$ cat src/rtl/serial_addsub_if.sv
// Operand/result bundle for the bit-serial adder/subtractor.
// The master pulses start with sub/a/b valid in an edge where busy is 0; the slave answers with done for one cycle.
interface serial_addsub_if #(
  parameter int WIDTH = 8
);
  logic             start;
  logic             sub;
  logic [WIDTH-1:0] a;
  logic [WIDTH-1:0] b;
  logic             busy;
  logic             done;
  logic [WIDTH-1:0] sum;
  logic             carry;
  logic             overflow;

  modport master (
    output start, sub, a, b,
    input  busy, done, sum, carry, overflow
  );

  modport slave (
    input  start, sub, a, b,
    output busy, done, sum, carry, overflow
  );
endinterface

$ cat src/rtl/serial_addsub.sv
// Bit-serial adder/subtractor: one full-adder cell plus a carry flop, LSB first,
// WIDTH cycles per operation with registered sum/carry/overflow and a done pulse.
module serial_addsub #(
  parameter int WIDTH = 8
) (
  input  logic               clk,
  input  logic               rst,
  serial_addsub_if.slave     bus,
  output logic [1:0]         dbg_state_o
);
  localparam int CW = $clog2(WIDTH) + 1;

  typedef enum logic [1:0] {
    S_IDLE = 2'd0,
    S_RUN  = 2'd1,
    S_DONE = 2'd2
  } state_e;

  state_e           state_q, state_d;
  logic [WIDTH-1:0] opa_q, opa_d;
  logic [WIDTH-1:0] opb_q, opb_d;
  logic [WIDTH-1:0] res_q, res_d;
  logic [WIDTH-1:0] res_shift;
  logic [WIDTH-1:0] sum_q, sum_d;
  logic             c_q, c_d;
  logic             carry_q, carry_d;
  logic             ovf_q, ovf_d;
  logic [CW-1:0]    cnt_q, cnt_d;
  logic             s_bit;
  logic             c_out;
  logic             last_bit;

  always_ff @(posedge clk or posedge rst) begin
    if (rst) begin
      state_q <= S_IDLE;
      opa_q   <= '0;
      opb_q   <= '0;
      res_q   <= '0;
      sum_q   <= '0;
      c_q     <= 1'b0;
      carry_q <= 1'b0;
      ovf_q   <= 1'b0;
      cnt_q   <= '0;
    end else begin
      state_q <= state_d;
      opa_q   <= opa_d;
      opb_q   <= opb_d;
      res_q   <= res_d;
      sum_q   <= sum_d;
      c_q     <= c_d;
      carry_q <= carry_d;
      ovf_q   <= ovf_d;
      cnt_q   <= cnt_d;
    end
  end

  always_comb begin
    state_d   = state_q;
    opa_d     = opa_q;
    opb_d     = opb_q;
    res_d     = res_q;
    sum_d     = sum_q;
    c_d       = c_q;
    carry_d   = carry_q;
    ovf_d     = ovf_q;
    cnt_d     = cnt_q;
    s_bit     = opa_q[0] ^ opb_q[0] ^ c_q;
    c_out     = (opa_q[0] & opb_q[0]) | (opa_q[0] & c_q) | (opb_q[0] & c_q);
    last_bit  = (cnt_q == CW'(WIDTH - 1));
    res_shift = res_q >> 1;
    res_shift[WIDTH-1] = s_bit;

    case (state_q)
      S_IDLE, S_DONE: begin
        if (bus.start) begin
          // Subtraction is a + ~b + 1: the +1 enters through the carry flop.
          opa_d   = bus.a;
          opb_d   = bus.sub ? ~bus.b : bus.b;
          c_d     = bus.sub;
          cnt_d   = '0;
          state_d = S_RUN;
        end else begin
          state_d = S_IDLE;
        end
      end
      S_RUN: begin
        c_d   = c_out;
        res_d = res_shift;
        opa_d = opa_q >> 1;
        opb_d = opb_q >> 1;
        cnt_d = cnt_q + CW'(1);
        if (last_bit) begin
          // c_q here is the carry into the MSB stage.
          sum_d   = res_shift;
          carry_d = c_out;
          ovf_d   = c_q ^ c_out;
          state_d = S_DONE;
        end
      end
      default: state_d = S_IDLE;
    endcase
  end

  assign bus.busy     = (state_q == S_RUN);
  assign bus.done     = (state_q == S_DONE);
  assign bus.sum      = sum_q;
  assign bus.carry    = carry_q;
  assign bus.overflow = ovf_q;
  assign dbg_state_o  = state_q;
endmodule
$ cat src/flat_wrapper.sv
// flat-port wrapper written by rule: the top's interface ports become plain ports
module serial_addsub_flat 
#(
  parameter int WIDTH = 8
)
  (clk, rst, dbg_state_o, bus_start, bus_sub, bus_a, bus_b, bus_busy, bus_done, bus_sum, bus_carry, bus_overflow);
  serial_addsub_if #(.WIDTH(WIDTH)) bus_i ();
  input  logic clk;
  input  logic rst;
  output logic [1:0] dbg_state_o;
  input wire logic [$bits(bus_i.start)-1:0] bus_start;
  input wire logic [$bits(bus_i.sub)-1:0] bus_sub;
  input wire logic [$bits(bus_i.a)-1:0] bus_a;
  input wire logic [$bits(bus_i.b)-1:0] bus_b;
  output wire logic [$bits(bus_i.busy)-1:0] bus_busy;
  output wire logic [$bits(bus_i.done)-1:0] bus_done;
  output wire logic [$bits(bus_i.sum)-1:0] bus_sum;
  output wire logic [$bits(bus_i.carry)-1:0] bus_carry;
  output wire logic [$bits(bus_i.overflow)-1:0] bus_overflow;
  assign bus_i.start = bus_start;
  assign bus_i.sub = bus_sub;
  assign bus_i.a = bus_a;
  assign bus_i.b = bus_b;
  assign bus_busy = bus_i.busy;
  assign bus_done = bus_i.done;
  assign bus_sum = bus_i.sum;
  assign bus_carry = bus_i.carry;
  assign bus_overflow = bus_i.overflow;
  serial_addsub #(.WIDTH(WIDTH)) u_core (.clk(clk), .rst(rst), .bus(bus_i), .dbg_state_o(dbg_state_o));
endmodule
$ cat config.mk
export PLATFORM = asap7
export DESIGN_NAME = serial_addsub_flat
export DESIGN_NICKNAME = d
export VERILOG_FILES = /design/src/rtl/serial_addsub_if.sv /design/src/rtl/serial_addsub.sv /design/src/flat_wrapper.sv
export SDC_FILE = /design/constraint.sdc
export NUM_CORES = 1
export LEC_CHECK = 0
export ABC_AREA = 1
export BUFFER_PORTS_ARGS = -buffer_cell BUFx2_ASAP7_75t_R
export CORE_ASPECT_RATIO = 1.5
export CORE_MARGIN = 1
export CORE_UTILIZATION = 58
export CORNER = BC
export DETAILED_ROUTE_END_ITERATION = 10
export PLACE_DENSITY = 0.82
export SYNTH_ARGS = -nofsm -noshare
export SYNTH_HDL_FRONTEND = slang
export SYNTH_SLANG_ARGS = --single-unit
$ cat constraint.sdc
# times in ps, capacitances in fF
create_clock -name clk -period 220 [get_ports clk]
set_input_delay 11 -clock clk [delete_from_list [all_inputs] [get_ports clk]]
set_output_delay 11 -clock clk [all_outputs]
set_load 1 [all_outputs]
==> results of run 1 <==
[synthesized netlist by cell type]
cell type,count,area share
XOR2x2_ASAP7_75t_R,9,0.045
BUFx4f_ASAP7_75t_R,2,0.0072
FAx1_ASAP7_75t_R,1,0.0063
INVx2_ASAP7_75t_R,1,0.0018
AO21x1_ASAP7_75t_R,9,0.024
OAI21x1_ASAP7_75t_R,5,0.018
AND3x1_ASAP7_75t_R,2,0.0054
TIEHIx1_ASAP7_75t_R,1,0.0014
NOR2x2_ASAP7_75t_R,3,0.014
AO22x2_ASAP7_75t_R,1,0.0045
BUFx2_ASAP7_75t_R,6,0.014
NOR3x1_ASAP7_75t_R,9,0.045
AOI22x1_ASAP7_75t_R,8,0.036
NAND3x1_ASAP7_75t_R,8,0.040
NAND2x1_ASAP7_75t_R,42,0.11
BUFx6f_ASAP7_75t_R,2,0.0090
INVx1_ASAP7_75t_R,44,0.059
AO22x1_ASAP7_75t_R,1,0.0041
NOR2x1_ASAP7_75t_R,18,0.049
DFFASRHQNx1_ASAP7_75t_R,40,0.47
AOI21x1_ASAP7_75t_R,10,0.036
[worst reg2reg max path: cells and delay by family, from the launching register on]
family / cells / stage delay (ps)
buffers and inverters: 3 / 61
flip-flops: 1 / 54
AND/OR/NAND/NOR: 3 / 53
[flip-flops by register name (all words and copies together) (netlist names)]
register             flops
u_core.dbg_state_o       2
u_core.bus.carry         1
u_core.cnt_q             4
u_core.res_q             7
u_core.bus.sum           8
u_core.opb_q             8
u_core.c_q               1
u_core.opa_q             8
u_core.bus.overflow      1
[how the worst max path moves through the flow]
stage / from / end / slack [ps] / depth (start not counted)
after floorplan: u_core.dbg_state_o[0] / u_core.c_q / 58 / 6
after global placement: u_core.dbg_state_o[1] / u_core.bus.sum[0] / 47 / 6
after detailed placement: u_core.dbg_state_o[1] / u_core.bus.sum[2] / 44 / 6
after CTS: u_core.dbg_state_o[1] / bus_busy / 26 / 4
after global routing: u_core.dbg_state_o[1] / bus_busy / 18 / 4
final: u_core.dbg_state_o[1] / bus_busy / 23 / 4
[metrics by stage]
stage | utilization | setup slack (ps) | area [um^2]
final | 0.7557 | 23.31 | 40.72
after global routing | 0.7557 | 18.38 | 40.72
after CTS | 0.7543 | 25.89 | 40.65
after detailed placement | 0.7073 | 44.18 | 38.11
after global placement | 0.7073 | 46.54 | 38.11
after floorplan | - | 57.52 | 34.07
[cell families (layout without fill, tap and decap cells)]
logic type,Yosys count,count (layout)
compound gates,34,34
xor+xnor,9,9
fa+ha+maj,1,1
buf+inv,55,118
flops,40,40
other cells,1,40
simple gates,82,82
[metal layers]
metal	vias to the layer above	global-route usage	routed length (um)
M1	832	-	-
M2	1134	0.1371	168
M3	90	0.1704	278
M4	22	0.02594	36
M5	0	0.02712	18
M6	0	0	0
M7	-	0	0
[what timing repair did]
item,in CTS,in global routing
resized for setup,0,0
hold endpoints to repair,51,1
hold buffers,24,1
setup buffers,0,0
[area by class of cell]
type	instances	area [um^2]	area share
Timing Repair Buffer	65	4.899	0.1203
Tap cell	66	1.925	0.04726
Tie cell	40	1.750	0.04296
Multi-Input combinational cell	126	14.22	0.3491
Sequential cell	40	15.16	0.3724
Clock buffer	7	0.7144	0.01754
Clock inverter	1	0.07290	0.001790
Inverter	45	1.983	0.04869
[power by group through the flow]
stage                     clock (mW)  sequential [mW]  combinational, mW
after floorplan                    0            0.527              0.692
after global placement             0            0.532              0.785
after detailed placement           0            0.533              0.793
after CTS                      0.165            0.524              0.806
after global routing           0.172            0.530              0.842
final                          0.163            0.523              0.800
==> metrics.md, run 1 <==
| Metric | Value |
|---|---|
| Result of the run | completed |
| Fill cells | roughly 290 |
| Switching power share of the total | 0.4375 |
| Worst setup path category | flip-flop to output port |
| Final setup violation count | 0 |
| Dominant combinational cell family by area after synthesis | simple AND/OR/NAND/NOR gates |
| Combinational cell fraction of total power | 0.538 |
| H-tree levels | 2 |
| VDD IR max | 7.100 mV |
| Share of cells above drive strength 1 | 0.2685 |
| Net count reported at finish | 344 |
| Maximum single-stage delay on the critical path | roughly 54 ps |
| Total of warnings raised by yosys | 1 |
| Kind of capture point of the worst setup path | output port |
| Net switching power | ~650 uW |
| WHS Endpoint | u_core.opb_q[6] |
| Std cell rows | 33 |
| Vias in the first global route | 2114 |
| Maximum clock frequency | 5084 MHz |
| Worst Clk Skew | between 3 and 4 ps |
| Leading cell type in the layout, fill and taps excluded | BUFx2_ASAP7_75t_R |
| Leakage component of the power | about 18 nW |
| Pin count of the biggest net entering global routing | 41 |
| Proportion of power drawn by flip-flops and latches | 0.352 |
| Classification of the worst-slack hold path | input pin to flip-flop |
| GR Util All Layers | 0.07429 |
| Io pins | 34 |
| Worst path slowest cell | DFFASRHQNx1_ASAP7_75t_R |
| Global-route wire length before repair | 868 um |
| CP Max Fanout | 21 |
| Clock network fraction of total power | 0.110 |
| Synth cell types | 21 |
| Residual antenna-violating net count after detailed routing | 0 |
| Pwr dens | ~36000 mW/mm^2 |
| Worst r2r dst | u_core.bus.sum[2] |
| Worst hold margin | between 0.9 and 1 ps |
| Final routed wirelength across all metal layers | 501 um |
| Die Wd | 8.099 um |
| Via-to-Cell Ratio | between 5 and 6 |
| Final hold violation count | 0 |
| IO buf count | 33 |
| R2r startpoint | u_core.dbg_state_o[1] |
| Transition time at the pin with the least slew margin | about 97 ps |
| R2R setup slack | between 30 and 40 ps |
| Total grt overflow | 0 |
| Number of DRC violations after detailed-routing iteration 0 | 42 |
| Adder-cell share of the synthesized area | 0.006306 |
| Area added between synthesis and finish | 25.81% |
| Half-perimeter wire length after detailed placement | 357.5 um |
| Number of buffers inserted during clock tree synthesis | 5 |
| Antenna diodes | 0 |
| Final period utilization | 0.8940 |
| Cell at the root of the clock tree | BUFx2_ASAP7_75t_R |
| Cell class contributing the biggest share of worst-path delay | buffers and inverters |
| Remaining design rule violation count | 0 |
| Core Footprint | 53.89 um^2 |
| Critical Path RT | between 200 and 250 ps |
| Final cell count without fillers | slightly below 400 |
| Mapped cell area | 32.37 um^2 |
| Clock Path Buffers | 2 |
| Compound-Gate Fraction of Synth Area | 0.1230 |
| Count of mapped cells out of synthesis | 222 |
| Clock sink total | 40 |
| Ordered cell list for the critical path | INVx2 > NOR2x2 > BUFx6f > BUFx2 |
| Fraction of the yosys area taken by sequential cells | 0.4685 |
| Total Negative Setup Slacks | 0 ps |
| Xor and xnor area share after synthesis | 0.04459 |
| Y dimension of the die | 11.15 um |
| Final critical-path required period | a little under 200 ps |
| Startpoint of the most critical hold path | bus_b[6] |
| Worst slew margin relative to its limit | 0.6984 |
| Die Footprint | roughly 90 um^2 |
| Count of buffer and inverter cells on the critical path | 3 |
| Reg2Reg Depth | 6 |
| Via count | 2078 |
| Final Wtd Congestion | 0.4862 |
| MaxCap Viol Count | 0 |
| Number of synthesized register bits | 40 |
| Simple-Gate Fraction of Synth Area | 0.2653 |
| Max-slew violation count | 0 |
| Average size of a mapped cell | 0.1458 um^2 |
| Skew-Pair Late Insertion Delay | a little under 40 ps |
| Commonest cells after routing, fill and taps aside | BUFx2_ASAP7_75t_R (63), INVx1_ASAP7_75t_R (44), NAND2x1_ASAP7_75t_R (42), DFFASRHQNx1_ASAP7_75t_R (40), TIEHIx1_ASAP7_75t_R (40) |
| Cell Int Power | ~840 uW |
| Hold path cells | 4 |
| Clock-pin slew on the worst setup and hold paths | between 20 and 30 ps |
| Detailed-route wire length per cell | approximately 1.3 um |
| Unrepaired setup endpoints after global routing | false |
| Detailed-router iteration count before antenna repair | 2 |
| Clock tree from TritonCTS | built |
| Effective utilization at floorplan | 0.6007 |
| Data arrival, critical path | around 190 ps |
| Cells after DPL | around 360 |
| Overall power consumption | between 1 and 1.5 mW |
| Type of origin of the critical path | flip-flop |
Note: power is estimated with default switching activity, not from simulation.
==> inputs of run 2 (changes only) <==
--- a/config.mk
+++ b/config.mk
@@ -9,10 +9,10 @@
 export BUFFER_PORTS_ARGS = -buffer_cell BUFx2_ASAP7_75t_R
 export CORE_ASPECT_RATIO = 1.5
 export CORE_MARGIN = 1
-export CORE_UTILIZATION = 58
+export CORE_UTILIZATION = 49
 export CORNER = BC
 export DETAILED_ROUTE_END_ITERATION = 10
-export PLACE_DENSITY = 0.82
+export PLACE_DENSITY = 0.71
 export SYNTH_ARGS = -nofsm -noshare
 export SYNTH_HDL_FRONTEND = slang
 export SYNTH_SLANG_ARGS = --single-unit
==> metrics.md, run 2 (same netlist as run 1, synthesis figures left out) <==
| Metric | Value |
|---|---|
| Result of the run | completed |
| Type of origin of the critical path | flip-flop |
| Via-to-Cell Ratio | 5.091 |
| Area added between synthesis and finish | 26.03% |
| Maximum clock frequency | roughly 5000 MHz |
| M3 wire length | 265 um |
| Remaining design rule violation count | 0 |
| Total routed wire length on the M2 layer | around 170 um |
| Vias in the first global route | ~2k |
| Worst r2r dst | u_core.cnt_q[1] |
| Final cell count without fillers | 396 |
| M4 routed wirelength | 30 um |
| Net count reported at finish | roughly 340 |
| Number of buffers inserted during clock tree synthesis | 5 |
| Io pins | 34 |
| Via count | between 2k and 2.5k |
| Clock sink total | 40 |
| Worst Clk Skew | 3.545 ps |
| Cells after DPL | between 300 and 400 |
| MaxCap Viol Count | 0 |
| Final setup violation count | 0 |
| Transition time at the pin with the least slew margin | about 130 ps |
| Leakage component of the power | around 18 nW |
| Antenna diodes | 0 |
| Total Negative Setup Slacks | 0 ps |
| Worst slack, placed | between 50 and 60 ps |
| Ordered cell list for the critical path | INVx2 > NOR2x2 > BUFx3 > BUFx2 |
| Overall power consumption | 1.460 mW |
| Skew-Pair Late Insertion Delay | roughly 40 ps |
| R2R setup slack | about 47 ps |
| Fill cells | between 300 and 400 |
| Half-perimeter wire length after detailed placement | between 300 and 400 um |
| Final routed wirelength across all metal layers | a little under 500 um |
| Effective utilization at floorplan | 0.5055 |
| Classification of the worst-slack hold path | input pin to flip-flop |
| Global-route wire length before repair | about 850 um |
| Core Footprint | 64.04 um^2 |
| Data arrival, critical path | roughly 190 ps |
| Y dimension of the die | between 10 and 15 um |
| Post-CTS Setup Bufs | 0 |
| Unrepaired setup endpoints after global routing | false |
| Final hold violation count | 0 |
| CP Max Fanout | 25 |
| H-tree levels | 2 |
| Clock-pin slew on the worst setup and hold paths | around 28 ps |
| R2r startpoint | u_core.dbg_state_o[0] |
| Detailed-route wire length per cell | approximately 1.2 um |
| WHS Endpoint | u_core.cnt_q[2] |
| Max-slew violation count | 0 |
| Kind of capture point of the worst setup path | output port |
| Hold path cells | 5 |
| Total grt overflow | 0 |
| Final period utilization | 0.9050 |
| Clock tree from TritonCTS | built |
| Std cell rows | 36 |
| Cell at the root of the clock tree | BUFx2_ASAP7_75t_R |
| Maximum single-stage delay on the critical path | around 54 ps |
| Worst setup path category | flip-flop to output port |
| Startpoint of the most critical hold path | bus_start |
| Critical Path RT | roughly 210 ps |
| VDD IR max | 11.24 mV |
| Die Wd | roughly 8.6 um |
| Final critical-path required period | between 150 and 200 ps |
| Residual antenna-violating net count after detailed routing | 0 |
| IO buf count | 33 |
| Share of cells above drive strength 1 | 0.2685 |
| Leading cell type in the layout, fill and taps excluded | BUFx2_ASAP7_75t_R |
| Clock Path Buffers | 2 |
| Pin count of the biggest net entering global routing | 26 |
| Worst slew margin relative to its limit | 0.5898 |
| GR Util All Layers | 0.06382 |
| Pwr dens | around 36000 mW/mm^2 |
| Detailed-router iteration count before antenna repair | 2 |
| Die Footprint | 103.2 um^2 |
| Setup slack after layout | approximately 21 ps |
| Final Wtd Congestion | 0.4870 |
| Number of DRC violations after detailed-routing iteration 0 | 37 |
| Reg2Reg Depth | 5 |
| Commonest cells after routing, fill and taps aside | BUFx2_ASAP7_75t_R (65), INVx1_ASAP7_75t_R (44), NAND2x1_ASAP7_75t_R (42), DFFASRHQNx1_ASAP7_75t_R (40), TIEHIx1_ASAP7_75t_R (40) |
| Worst path slowest cell | DFFASRHQNx1_ASAP7_75t_R |
## run 2: cell types whose count changed in the layout (fill, tap and decap cells not counted)
cell               previous run  this run
INVx3_ASAP7_75t_R             1         0
BUFx2_ASAP7_75t_R            63        65
BUFx3_ASAP7_75t_R             6         5
INVx4_ASAP7_75t_R             0         1
BUFx8_ASAP7_75t_R             2         1
## run 2: area by class of cell
cell class	count	area, um^2	share of cell area
sequential	40	15.16	0.3717
tap	72	2.100	0.05147
clock buffer	7	0.6124	0.01501
multi-input combinational	126	14.22	0.3485
clock inverter	1	0.08748	0.002144
tie	40	1.750	0.04289
timing repair buffer	65	4.884	0.1197
inverter	45	1.983	0.04861
## run 2: worst max-delay path by stage
stage	from	to	slack, ps	cells after the start
4_1_cts	u_core.dbg_state_o[1]	bus_busy	21	4
2_1_floorplan	u_core.dbg_state_o[0]	u_core.c_q	58	6
5_1_grt	u_core.dbg_state_o[1]	bus_busy	14	4
6_report	u_core.dbg_state_o[1]	bus_busy	21	4
3_5_place_dp	u_core.dbg_state_o[0]	u_core.cnt_q[1]	53	5
3_3_place_gp	u_core.dbg_state_o[0]	u_core.cnt_q[1]	55	5
## run 2: worst max-delay path: cells and delay by family, from the launching register on
family / cells / cell delay (ps)
flops: 1 / 53
simple gates: 1 / 14
buf+inv: 3 / 75
## run 2: what timing repair did
item | 4_1_cts | 5_1_grt
gates resized for setup | 0 | 0
hold endpoints to repair | 25 | 2
hold buffers | 24 | 2
## run 2: power by group
part | switching [mW] | internal, mW | total (mW)
Combinational | 0.489 | 0.298 | 0.786
Sequential | 0.0673 | 0.456 | 0.523
Clock | 0.0903 | 0.0600 | 0.150
## run 2: stage by stage
stage               hold slack [ps]  utilization  cell area (um^2)
floorplan                     10.54            -             34.07
global placement              24.04       0.5965             38.20
detailed placement            23.95       0.5965             38.20
CTS                        0.006328       0.6348             40.65
global route                 0.7571       0.6371             40.79
finish                        1.061       0.6371             40.79
## run 2: routing by layer
layer | up-vias | track usage | part of all wire
M2 | 1085 | 0.1202 | 0.35
M1 | 832 | - | -
M4 | 23 | 0.02002 | 0.061
M3 | 76 | 0.1451 | 0.54
M7 | - | 0 | 0
M6 | 0 | 0 | 0
M5 | 0 | 0.02532 | 0.043
